<file path="config.mk">
export PLATFORM = asap7
export DESIGN_NAME = bram_read_arbiter_flat
export DESIGN_NICKNAME = d
export VERILOG_FILES = /design/src/rtl/bram_read_arbiter_if.sv /design/src/rtl/bram_read_arbiter.sv /design/src/flat_wrapper.sv
export SDC_FILE = /design/constraint.sdc
export NUM_CORES = 1
export LEC_CHECK = 0
export ABC_AREA = 1
export BUFFER_PORTS_ARGS = -buffer_cell BUFx2_ASAP7_75t_R
export CAP_MARGIN = 20
export CORE_AREA = 1 1 12.2 12.4
export CORNER = BC
export DETAILED_ROUTE_END_ITERATION = 6
export DIE_AREA = 0 0 13.2 13.4
export HOLD_SLACK_MARGIN = 6.0
export SLEW_MARGIN = 20
export SYNTH_ARGS = -nofsm -noshare
export SYNTH_HDL_FRONTEND = slang
export SYNTH_SLANG_ARGS = --single-unit
</file>
<file path="constraint.sdc">
# times in ps, capacitances in fF
create_clock -name clk -period 412 [get_ports clk]
set_clock_uncertainty 10 [all_clocks]
set_input_delay 41.2 -clock clk [delete_from_list [all_inputs] [get_ports clk]]
set_output_delay 41.2 -clock clk [all_outputs]
set_load 2 [all_outputs]
</file>
<file path="src/rtl/bram_read_arbiter_if.sv">
// bram_read_arbiter_if: requester-side and BRAM-side signals of the shared read port.
// slave is the arbiter's view; master is the requesters/BRAM view.
interface bram_read_arbiter_if #(
  parameter int NUM_REQ = 4,
  parameter int DATA_WIDTH = 8,
  parameter int LOG_MAX_ADDRESS = 16
);
  logic [NUM_REQ-1:0] req_in;
  logic [NUM_REQ*LOG_MAX_ADDRESS-1:0] addr_in;
  logic [NUM_REQ-1:0] grant_out;
  logic bram_en;
  logic [LOG_MAX_ADDRESS-1:0] bram_addr;
  logic [DATA_WIDTH-1:0] bram_data;
  logic [NUM_REQ-1:0] valid_out;
  logic [DATA_WIDTH-1:0] data_out;
  modport master (
    output req_in, addr_in, bram_data,
    input grant_out, bram_en, bram_addr, valid_out, data_out
  );
  modport slave (
    input req_in, addr_in, bram_data,
    output grant_out, bram_en, bram_addr, valid_out, data_out
  );
endinterface

</file>
<file path="src/rtl/bram_read_arbiter.sv">
// bram_read_arbiter: shares one BRAM read port among NUM_REQ requesters and routes each return to its issuer.
// Define BRAM_ARB_ROUND_ROBIN_EN for round-robin grant; otherwise lowest-index fixed priority.
module bram_read_arbiter #(
  parameter int NUM_REQ = 4,
  parameter int LOG_NUM_REQ = 2,
  parameter int DATA_WIDTH = 8,
  parameter int LOG_MAX_ADDRESS = 16,
  parameter int BRAM_LATENCY = 1
) (
  input logic clk,
  input logic rst,
  bram_read_arbiter_if.slave bus
);
  logic [NUM_REQ-1:0] req;
  logic [NUM_REQ-1:0] grant;
  logic any_grant;
  logic [LOG_NUM_REQ-1:0] win;
  logic [LOG_MAX_ADDRESS-1:0] bram_addr_q, bram_addr_d;
  logic [BRAM_LATENCY:0] tag_v_q, tag_v_d;
  logic [LOG_NUM_REQ-1:0] tag_id_q [BRAM_LATENCY+1];
  logic [LOG_NUM_REQ-1:0] tag_id_d [BRAM_LATENCY+1];
  logic [NUM_REQ-1:0] valid_out_q, valid_out_d;
  logic [DATA_WIDTH-1:0] data_out_q, data_out_d;
  assign req = rst ? bus.req_in : '0;
`ifdef BRAM_ARB_ROUND_ROBIN_EN
  logic [LOG_NUM_REQ-1:0] last_grant_q, last_grant_d;
  logic [LOG_NUM_REQ-1:0] cand;
  always_comb begin
    any_grant = 1'b0;
    win = '0;
    cand = '0;
    for (int k = 1; k <= NUM_REQ; k++) begin
      cand = LOG_NUM_REQ'((int'(last_grant_q) + k) % NUM_REQ);
      if (!any_grant && req[cand]) begin
        any_grant = 1'b1;
        win = cand;
      end
    end
    last_grant_d = any_grant ? win : last_grant_q;
  end
  always_ff @(posedge clk or negedge rst)
    if (!rst) last_grant_q <= LOG_NUM_REQ'(NUM_REQ - 1);
    else last_grant_q <= last_grant_d;
`else
  always_comb begin
    any_grant = 1'b0;
    win = '0;
    for (int k = NUM_REQ - 1; k >= 0; k--)
      if (req[k]) begin
        any_grant = 1'b1;
        win = LOG_NUM_REQ'(k);
      end
  end
`endif
  assign grant = any_grant ? NUM_REQ'(1) << win : '0;
  // Stage 0 of the tag pipe coincides with bram_en; the last stage lines up with bram_data.
  always_comb begin
    tag_v_d = {tag_v_q[BRAM_LATENCY-1:0], any_grant};
    tag_id_d[0] = win;
    for (int s = 1; s <= BRAM_LATENCY; s++) tag_id_d[s] = tag_id_q[s-1];
    bram_addr_d = any_grant ? bus.addr_in[win*LOG_MAX_ADDRESS +: LOG_MAX_ADDRESS] : bram_addr_q;
    valid_out_d = tag_v_q[BRAM_LATENCY] ? NUM_REQ'(1) << tag_id_q[BRAM_LATENCY] : '0;
    data_out_d = tag_v_q[BRAM_LATENCY] ? bus.bram_data : data_out_q;
  end
  always_ff @(posedge clk or negedge rst)
    if (!rst) begin
      tag_v_q <= '0;
      tag_id_q <= '{default: '0};
      bram_addr_q <= '0;
      valid_out_q <= '0;
      data_out_q <= '0;
    end else begin
      tag_v_q <= tag_v_d;
      tag_id_q <= tag_id_d;
      bram_addr_q <= bram_addr_d;
      valid_out_q <= valid_out_d;
      data_out_q <= data_out_d;
    end
  assign bus.grant_out = grant;
  assign bus.bram_en = tag_v_q[0];
  assign bus.bram_addr = bram_addr_q;
  assign bus.valid_out = valid_out_q;
  assign bus.data_out = data_out_q;
endmodule

</file>
<file path="src/flat_wrapper.sv">
// flat-port wrapper written by rule: the top's interface ports become plain ports
module bram_read_arbiter_flat 
#(
  parameter int NUM_REQ = 4,
  parameter int LOG_NUM_REQ = 2,
  parameter int DATA_WIDTH = 8,
  parameter int LOG_MAX_ADDRESS = 16,
  parameter int BRAM_LATENCY = 1
)
  (clk, rst, bus_req_in, bus_addr_in, bus_bram_data, bus_grant_out, bus_bram_en, bus_bram_addr, bus_valid_out, bus_data_out);
  bram_read_arbiter_if #(.NUM_REQ(NUM_REQ), .DATA_WIDTH(DATA_WIDTH), .LOG_MAX_ADDRESS(LOG_MAX_ADDRESS)) bus_i ();
  input logic clk;
  input logic rst;
  input wire logic [$bits(bus_i.req_in)-1:0] bus_req_in;
  input wire logic [$bits(bus_i.addr_in)-1:0] bus_addr_in;
  input wire logic [$bits(bus_i.bram_data)-1:0] bus_bram_data;
  output wire logic [$bits(bus_i.grant_out)-1:0] bus_grant_out;
  output wire logic [$bits(bus_i.bram_en)-1:0] bus_bram_en;
  output wire logic [$bits(bus_i.bram_addr)-1:0] bus_bram_addr;
  output wire logic [$bits(bus_i.valid_out)-1:0] bus_valid_out;
  output wire logic [$bits(bus_i.data_out)-1:0] bus_data_out;
  assign bus_i.req_in = bus_req_in;
  assign bus_i.addr_in = bus_addr_in;
  assign bus_i.bram_data = bus_bram_data;
  assign bus_grant_out = bus_i.grant_out;
  assign bus_bram_en = bus_i.bram_en;
  assign bus_bram_addr = bus_i.bram_addr;
  assign bus_valid_out = bus_i.valid_out;
  assign bus_data_out = bus_i.data_out;
  bram_read_arbiter #(.NUM_REQ(NUM_REQ), .LOG_NUM_REQ(LOG_NUM_REQ), .DATA_WIDTH(DATA_WIDTH), .LOG_MAX_ADDRESS(LOG_MAX_ADDRESS), .BRAM_LATENCY(BRAM_LATENCY)) u_core (.clk(clk), .rst(rst), .bus(bus_i));
endmodule
</file>
==> results of run 1 <==
-- final cells by class --
class | count | area, µm² | area share, %
Clock inverter | 3 | 0.2479 | 0.5064
Tie cell | 34 | 1.487 | 3.038
Clock buffer | 5 | 0.5103 | 1.043
Timing Repair Buffer | 122 | 8.952 | 18.29
Tap cell | 82 | 2.391 | 4.885
Sequential cell | 34 | 12.89 | 26.33
Multi-Input combinational cell | 178 | 20.57 | 42.03
Inverter | 41 | 1.895 | 3.873
-- per-layer routing --
metal  GRT usage, %  part of all wire [%]  up-vias
M5            2.109                   4.6        0
M1                -                     -     1138
M4            3.162                    10       50
M2            14.12                    39     1574
M6                0                     0        0
M7                0                     0        -
M3            12.24                    46      191
-- through the flow --
stage,total power [W],area [µm²]
after global routing,0.0003510,48.95
final,0.0003374,48.95
after global placement,0.0002572,47.60
after floorplan,0.0002116,38.40
after CTS,0.0003406,48.95
after detailed placement,0.0002580,47.60
-- power by group through the flow --
stage	logic (W)	registers, W	clock network, W
6_report	0.000137	0.000119	0.0000816
4_1_cts	0.000138	0.000119	0.0000831
3_5_place_dp	0.000136	0.000122	0
2_1_floorplan	0.0000901	0.000121	0
3_3_place_gp	0.000135	0.000122	0
5_1_grt	0.000144	0.000120	0.0000871
-- sequential cells by signal (all words and copies together), names as in the netlist --
register,count
u_core.bus.bram_addr,16
u_core.bus.data_out,8
u_core.bus.valid_out,4
u_core.tag_id_d,2
u_core.tag_id_q,2
u_core.tag_v_q,2
-- cells in the final DEF (no fill, tap or decap), drive strengths merged --
cell type | Yosys | routed
BUF | 18 | 127
OAI21 | 50 | 50
INV | 41 | 44
DFFASRHQN | 34 | 34
TIEHI | 1 | 34
NAND2 | 34 | 34
AOI21 | 33 | 33
NAND3 | 32 | 32
NOR2 | 12 | 12
AO21 | 9 | 9
AND3 | 4 | 4
AND2 | 3 | 3
OA21 | 1 | 1
-- Yosys cell counts --
| master | count |
|---|---|
| AND2x2 | 3 |
| AND3x1 | 4 |
| AO21x1 | 9 |
| AOI21x1 | 33 |
| BUFx12f | 1 |
| BUFx2 | 13 |
| BUFx3 | 4 |
| DFFASRHQNx1 | 34 |
| INVx1 | 38 |
| INVx2 | 1 |
| INVx4 | 2 |
| NAND2x1 | 32 |
| NAND2x2 | 2 |
| NAND3x1 | 32 |
| NOR2x1 | 10 |
| NOR2x2 | 2 |
| OA21x2 | 1 |
| OAI21x1 | 50 |
| TIEHIx1 | 1 |
-- worst max path at each step --
stage                       endpoint  slack [ps]  cells past startpoint
finish              bus_grant_out[2]         137                      6
global route        bus_grant_out[2]         126                      6
CTS                 bus_grant_out[3]         137                      7
detailed placement  bus_grant_out[3]         137                      7
global placement    bus_grant_out[3]         140                      7
floorplan           bus_grant_out[3]         223                      6
-- logic make-up after synthesis --
logic type	share of synthesized area, %
and+or+nand+nor	27.06
other	0.1183
buffers and inverters	9.349
AOI/OAI and AO/OA	28.60
DFF	34.87
-- worst max-delay path, delay by kind of cell --
| kind | cells | cell delay [ps] |
|---|---|---|
| AOI/OAI and AO/OA | 1 | 30 |
| and+or+nand+nor | 2 | 64 |
| buffers and inverters | 3 | 69 |
-- timing repair --
item | CTS | global route
hold endpoints to repair | 8 | 0
hold buffers | 8 | 0
gates resized for setup | 0 | 0
==> flow_metrics.env, run 1 <==
export IMPL_status="finished clean"
export IMPL_yosysSeqAreaShare_pct=34.87
export IMPL_arrival_ps=224
export IMPL_cap_violations=0
export IMPL_ys_seq_elements=34
export IMPL_crit_chain="BUFx2 > BUFx3 > OAI21x1 > NAND2x2 > NOR2x1 > BUFx2"
export IMPL_min_period_ps=275.1
export IMPL_synthCells=272
export IMPL_drc=0
export IMPL_die_area_um2=176.9
export IMPL_cp_max_fo=37
export IMPL_cts_tree="done"
export IMPL_crit_type="in -> out"
export IMPL_startpoint_type="input pin"
export IMPL_synthDistinctLibCells=19
export IMPL_hold_ws_ps=8.026
export IMPL_cp_common_cell="BUFx2"
export IMPL_rows=41
export IMPL_clk_latency_ps=41
export IMPL_ff2ff_setup_slack_ps=264
export IMPL_final_cell_count_no_fill=499
export IMPL_core_area_um2=123.1
export IMPL_grt_first_pass_wirelength_um=1438
export IMPL_synth_area_leaders="DFFASRHQNx1 (35%), OAI21x1 (16%), NAND3x1 (14%), AOI21x1 (10%), NAND2x1 (7.6%)"
export IMPL_ys_warn_count=1
export IMPL_vias=2953
export IMPL_rr_endpoint="u_core.bus.valid_out[2]$_DFF_PN0_"
export IMPL_reg2reg_depth=2
export IMPL_viasPerCell=5.918
export IMPL_p_switching_w=0.0001374
export IMPL_track_usage_pct=6.433
export IMPL_yosys_area_top_type_share_pct=34.87
export IMPL_m3_length_um=418
export IMPL_synth_top_cell_by_area="DFFASRHQNx1"
export IMPL_setup_viol=0
export IMPL_syn_avg_cell_area_um2=0.1359
export IMPL_die_h_um=13.40
export IMPL_fillers=623
export IMPL_intPower_w=0.0002001
export IMPL_powerDensity_mw_per_mm2=6894
export IMPL_dp_hpwl_um=691.3
export IMPL_portBuffers=110
export IMPL_preCtsSetupSlack_ps=137.0
export IMPL_finalNetCount=494
export IMPL_max_freq_ghz=3.635
export IMPL_setup_tns_ps=0
export IMPL_gp_congestion=0.5253
export IMPL_routedWlPerCell_um=1.832
export IMPL_power_frac_comb_pct=40.5
export IMPL_clk_pin_slew_ps=18
export IMPL_dr_wl_m4_um=91
export IMPL_crit_start="rst"
export IMPL_first_global_vias=2930
export IMPL_setup_slack_ps=136.9
export IMPL_syn_to_final_growth_pct=32.43
export IMPL_cts_buffers_inserted=5
export IMPL_start_util_pct=30.01
export IMPL_grt_overflow=0
export IMPL_wl_m2_um=361
export IMPL_critPathMaxStageDelay_ps=49
export IMPL_drt_wl_total_um=914
export IMPL_n_antenna_cell=0
export IMPL_ioPinCount=111
export IMPL_root_buffer="BUFx4"
export IMPL_syn_cell_area_um2=36.96
export IMPL_end_kind="output port"
export IMPL_ant_nets=0
export IMPL_post_route_util_pct=39.75
export IMPL_cp_slowest_cell="NAND2x2"
export IMPL_drive_above_1_share_pct=33.81
export IMPL_grt_max_degree=38
export IMPL_cts_htree_levels=2
export IMPL_finalHoldViolations=0
export IMPL_peakVddDrop_mv=2.803
export IMPL_required_ps=361
export IMPL_rsz0062_at_grt="no"
export IMPL_pwr_share_seq_pct=35.3
export IMPL_slew_headroom_pct=63.34
export IMPL_p_sw_share_pct=40.70
export IMPL_r2r_start="u_core.tag_v_q[1]$_DFF_PN0_"
export IMPL_die_x_um=13.20
export IMPL_clock_path_buffers=2
export IMPL_post_cts_repair_setup_buffers=0
export IMPL_worst_pin_slew_ps=117.3
export IMPL_clock_power_share_pct=24.2
export IMPL_drtIter0Drc=60
export IMPL_dpl_cell_count=483
export IMPL_drv_slew=0
export IMPL_power_leakage_nw=22.16
export IMPL_hold_path_class="in -> async"
export IMPL_first_pass_iters=2
export IMPL_cts_sinks=34
export IMPL_finalCritPeriodShare_pct=66.78
No activity file was read; power rests on OpenSTA's default activity.
==> run 2, diff against run 1 <==
clock period = 250 ps   (was 412 ps; I/O delays follow)
==> run 2 against run 1 <==
  * Die area is the same
  * Largest power group unchanged
  * Total power grew 77%
  * Combinational power grew 85%
==> flow_metrics.env, run 2 (same netlist as run 1, synthesis figures left out) <==
export IMPL_worst_pin_slew_ps=114.0
export IMPL_cts_tree="done"
export IMPL_ioPinCount=111
export IMPL_cp_max_fo=33
export IMPL_cts_sinks=34
export IMPL_multiInputGateArea_um2=20.57
export IMPL_drtIter0Drc=22
export IMPL_placed_area_um2=48.16
export IMPL_dr_wl_m4_um=91
export IMPL_m3_length_um=453
export IMPL_fillers=661
export IMPL_arrival_ps=195
export IMPL_mostFrequentLayoutCells="BUFx2 (177), OAI21x1 (50), INVx1 (38), DFFASRHQNx1 (34), TIEHIx1 (34)"
export IMPL_crit_type="in -> out"
export IMPL_cts_resized=0
export IMPL_cts_hold_repair_buffers=67
export IMPL_grt_max_degree=34
export IMPL_ant_nets=0
export IMPL_startpoint_type="input pin"
export IMPL_powerDensity_mw_per_mm2=11060
export IMPL_status="finished clean"
export IMPL_setup_tns_ps=0
export IMPL_drv_slew=0
export IMPL_setup_viol=0
export IMPL_clk_pin_slew_ps=17
export IMPL_regArea_um2=12.89
export IMPL_finalHoldViolations=0
export IMPL_max_freq_ghz=4.341
export IMPL_drc=0
export IMPL_die_area_um2=176.9
export IMPL_track_usage_pct=6.685
export IMPL_clock_path_buffers=2
export IMPL_n_antenna_cell=0
export IMPL_largest_register_ffs=16
export IMPL_clk_latency_ps=41
export IMPL_rsz0062_at_grt="no"
export IMPL_peakVddDrop_mv=4.711
export IMPL_layout_commonest_cell="BUFx2"
export IMPL_rows=41
export IMPL_vias=3208
export IMPL_grt_overflow=0
export IMPL_post_cts_repair_setup_buffers=0
export IMPL_min_period_ps=230.4
export IMPL_wl_m2_um=363
export IMPL_hold_path_class="in -> reg"
export IMPL_required_ps=215
export IMPL_end_kind="output port"
export IMPL_routedWlPerCell_um=1.684
export IMPL_power_leakage_nw=25.71
export IMPL_root_buffer="BUFx4"
export IMPL_die_x_um=13.20
export IMPL_finalNetCount=558
export IMPL_cap_violations=0
export IMPL_slew_headroom_pct=64.38
export IMPL_core_area_um2=123.1
export IMPL_drive_above_1_share_pct=42.62
export IMPL_first_pass_iters=2
export IMPL_cts_buffers_inserted=5
export IMPL_portBuffers=110
export IMPL_gp_congestion=0.5307
export IMPL_viasPerCell=5.698
export IMPL_grt_first_pass_wirelength_um=1519
export IMPL_die_h_um=13.40
export IMPL_finalCritPeriodShare_pct=92.15
export IMPL_drt_wl_total_um=948
export IMPL_start_util_pct=30.01
export IMPL_cts_htree_levels=2
export IMPL_syn_to_final_growth_pct=45.76
export IMPL_first_global_vias=3217
export IMPL_dp_hpwl_um=724.6
export IMPL_design_area_um2=53.87
[run 2: changes by cell type in the layout (fill, tap and decap cells not counted)]
cell	delta
BUFx6f	+2
BUFx2	+59
BUFx3	+3
BUFx8	+1
INVx5	-1
[run 2: final cells by class]
class	instances	share of cell area [%]
flip-flops and latches	34	23.92
inverters	41	3.518
well taps	82	4.438
clock buffers	6	1.272
repair buffers	186	25.63
multi-input cells	178	38.19
tie cells	34	2.760
clock inverters	2	0.2706
[run 2: where the power goes]
part	switching [W]	leakage, nW	total (W)	internal [W]
logic	0.000145	21.2	0.000254	0.000109
registers	0.00000957	3.88	0.000197	0.000187
clock network	0.0000750	0.631	0.000145	0.0000700
[run 2: final timing paths]
| kind | startpoint | end | slack, ps | cells past startpoint |
|---|---|---|---|---|
| setup / recovery | rst | bus_grant_out[1] | 20 | 8 |
| hold / removal | bus_bram_data[0] | u_core.bus.data_out[0]$_DFFE_PN0P_ | 8 | 4 |
| setup reg to reg | u_core.tag_v_q[1]$_DFF_PN0_ | u_core.bus.valid_out[0]$_DFF_PN0_ | 100 | 2 |
| hold reg to reg | u_core.tag_id_d[1]$_DFF_PN0_ | u_core.tag_id_q[1]$_DFF_PN0_ | 21 | 1 |
| max in group asynchronous | rst | u_core.bus.bram_addr[0]$_DFFE_PN0P_ | 182 | 4 |
| min in group asynchronous | rst | u_core.bus.bram_addr[7]$_DFFE_PN0P_ | 9 | 4 |
[run 2: layer usage]
metal  track usage [%]  share of wire [%]
M6                   0                  0
M2               14.24                 38
M3               13.48                 48
M4               3.051                9.6
M7                   0                  0
M5               1.921                4.2
[run 2: worst max-delay path, cell delays in order]
cell and delay [ps]:
BUFx2 11, BUFx2 12, BUFx2 20, INVx2 10, NOR2x2 10, BUFx3 47
AND2x2 33, BUFx2 16
[run 2: per-stage QoR]
step	util (%)	total power, W	cells	setup WS (ps)	hold WS [ps]
after global placement	39.11	0.0004265	488	44.15	20.62
after floorplan	-	0.0003487	305	91.04	-1.904
final	43.75	0.0005959	563	19.62	8.032
after global routing	43.75	0.0006186	563	12.99	7.764
after CTS	43.75	0.0006011	563	20.43	8.240
after detailed placement	39.11	0.0004281	488	43.56	20.64
==> run 3, diff against run 2 <==
MAX_ROUTING_LAYER = M5   (was not set)
==> run 3 against run 2 <==
  * Worst hold slack better by 0.63 ps
  * Combinational power about the same
  * Via count is 1.8% lower
  * Clock-buffer cell count rose by 1
  * Critical path type unchanged
  * Critical endpoint is now bus_grant_out[3]
==> flow_metrics.env, run 3 (same netlist as run 1, synthesis figures left out) <==
export IMPL_rows=41
export IMPL_peakVddDrop_mv=5.741
export IMPL_first_pass_iters=2
export IMPL_die_x_um=13.20
export IMPL_startpoint_type="input pin"
export IMPL_grt_max_degree=34
export IMPL_die_h_um=13.40
export IMPL_powerDensity_mw_per_mm2=11460
export IMPL_required_ps=215
export IMPL_dp_hpwl_um=723.5
export IMPL_layout_commonest_cell="BUFx2"
export IMPL_ant_nets=0
export IMPL_max_freq_ghz=4.312
export IMPL_preCtsSetupSlack_ps=43.23
export IMPL_setup_viol=0
export IMPL_power_total_w=0.0006193
export IMPL_post_cts_repair_setup_buffers=0
export IMPL_design_area_um2=54.05
export IMPL_root_buffer="BUFx4"
export IMPL_drc=0
export IMPL_finalNetCount=558
export IMPL_slew_headroom_pct=63.72
export IMPL_arrival_ps=197
export IMPL_worst_pin_slew_ps=116.1
export IMPL_largest_register_ffs=16
export IMPL_grt_first_pass_wirelength_um=1553
export IMPL_track_usage_pct=8.926
export IMPL_vias=3150
export IMPL_ioPinCount=111
export IMPL_clk_pin_slew_ps=16
export IMPL_clock_path_buffers=2
export IMPL_syn_to_final_growth_pct=46.23
export IMPL_cap_violations=0
export IMPL_min_path_cells=4
export IMPL_power_leakage_nw=25.93
export IMPL_die_area_um2=176.9
export IMPL_cts_resized=0
export IMPL_grt_overflow=0
export IMPL_clk_latency_ps=41
export IMPL_cts_htree_levels=2
export IMPL_cts_buffers_inserted=5
export IMPL_cp_slowest_cell="NOR2x2"
export IMPL_post_route_util_pct=43.89
export IMPL_placed_area_um2=48.16
export IMPL_cts_sinks=34
export IMPL_drt_wl_total_um=955
export IMPL_end_kind="output port"
export IMPL_setup_tns_ps=0
export IMPL_drv_slew=0
export IMPL_worst_path_stages=9
export IMPL_hold_path_class="in -> reg"
export IMPL_finalCritPeriodShare_pct=92.76
export IMPL_n_antenna_cell=0
export IMPL_cts_tree="done"
export IMPL_drive_above_1_share_pct=42.62
export IMPL_portBuffers=110
export IMPL_min_period_ps=231.9
export IMPL_first_global_vias=3181
export IMPL_crit_type="in -> out"
export IMPL_routedWlPerCell_um=1.696
export IMPL_setup_slack_ps=18.09
export IMPL_reg2reg_depth=2
export IMPL_start_util_pct=30.01
export IMPL_cp_common_cell="BUFx2"
export IMPL_drtIter0Drc=26
export IMPL_cp_max_fo=18
export IMPL_core_area_um2=123.1
export IMPL_critPathMaxStageDelay_ps=40
export IMPL_mostFrequentLayoutCells="BUFx2 (177), OAI21x1 (50), INVx1 (38), DFFASRHQNx1 (34), TIEHIx1 (34)"
export IMPL_crit_chain="BUFx2 > BUFx2 > BUFx2 > INVx2 > NOR2x2 > INVx4 > NOR2x2 > AND2x2 > BUFx2"
export IMPL_rsz0062_at_grt="no"
export IMPL_cp_num_buf_inv=6
export IMPL_finalHoldViolations=0
export IMPL_gp_congestion=0.5821
export IMPL_viasPerCell=5.595
export IMPL_status="finished clean"
export IMPL_crit_family="buffers and inverters"
[run 3: changes by cell type in the layout (fill, tap and decap cells not counted), sizes merged]
cell  delta
INV      -1
BUF      +1
[run 3: layout make-up]
cell class / instances / area, µm²
fillers: 655 / 69.09
well taps: 82 / 2.391
inverters: 41 / 1.895
flip-flops and latches: 34 / 12.89
clock inverters: 1 / 0.08748
tie cells: 34 / 1.487
clock buffers: 7 / 0.9185
multi-input cells: 178 / 20.57
repair buffers: 186 / 13.81
[run 3: timing repair]
action / in CTS / in global routing
endpoints found under the setup margin: 0 / 0
hold buffers: 67 / 0
endpoints found under the hold margin: 35 / 0
[run 3: final timing paths]
path | from | end | slack [ps]
worst min-delay path | bus_bram_data[0] | u_core.bus.data_out[0]$_DFFE_PN0P_ | 9
worst max-delay path | rst | bus_grant_out[3] | 18
max in group asynchronous | rst | u_core.bus.bram_addr[1]$_DFFE_PN0P_ | 181
worst min register to register | u_core.tag_id_d[1]$_DFF_PN0_ | u_core.tag_id_q[1]$_DFF_PN0_ | 21
min in group asynchronous | rst | u_core.bus.bram_addr[7]$_DFFE_PN0P_ | 9
worst max register to register | u_core.tag_v_q[1]$_DFF_PN0_ | u_core.bus.valid_out[0]$_DFF_PN0_ | 101
[run 3: layer usage]
metal / vias to the layer above / routed length (µm) / GRT usage [%]
M1: 1266 / - / -
M6: 0 / 0 / -
M3: 178 / 456 / 13.61
M4: 55 / 71 / 2.227
M2: 1651 / 386 / 15.61
M7: - / 0 / -
M5: 0 / 41 / 1.968
[run 3: metrics by stage]
step / hold WS (ps) / instances
floorplan: -1.904 / 305
global placement: 20.62 / 488
detailed placement: 20.65 / 488
CTS: 7.852 / 563
global route: 7.193 / 563
finish: 8.657 / 563
[run 3: report_power, final]
group	internal, W	total, W	switching (W)
clock network	0.0000950	0.000168	0.0000734
registers	0.000187	0.000197	0.00000949
logic	0.000109	0.000254	0.000145
[run 3: worst register-to-register path: cells and delay by family, from the launching register on]
kind          cells  stage delay [ps]
flops             1               40
buf+inv           1               53
simple gates      1               34
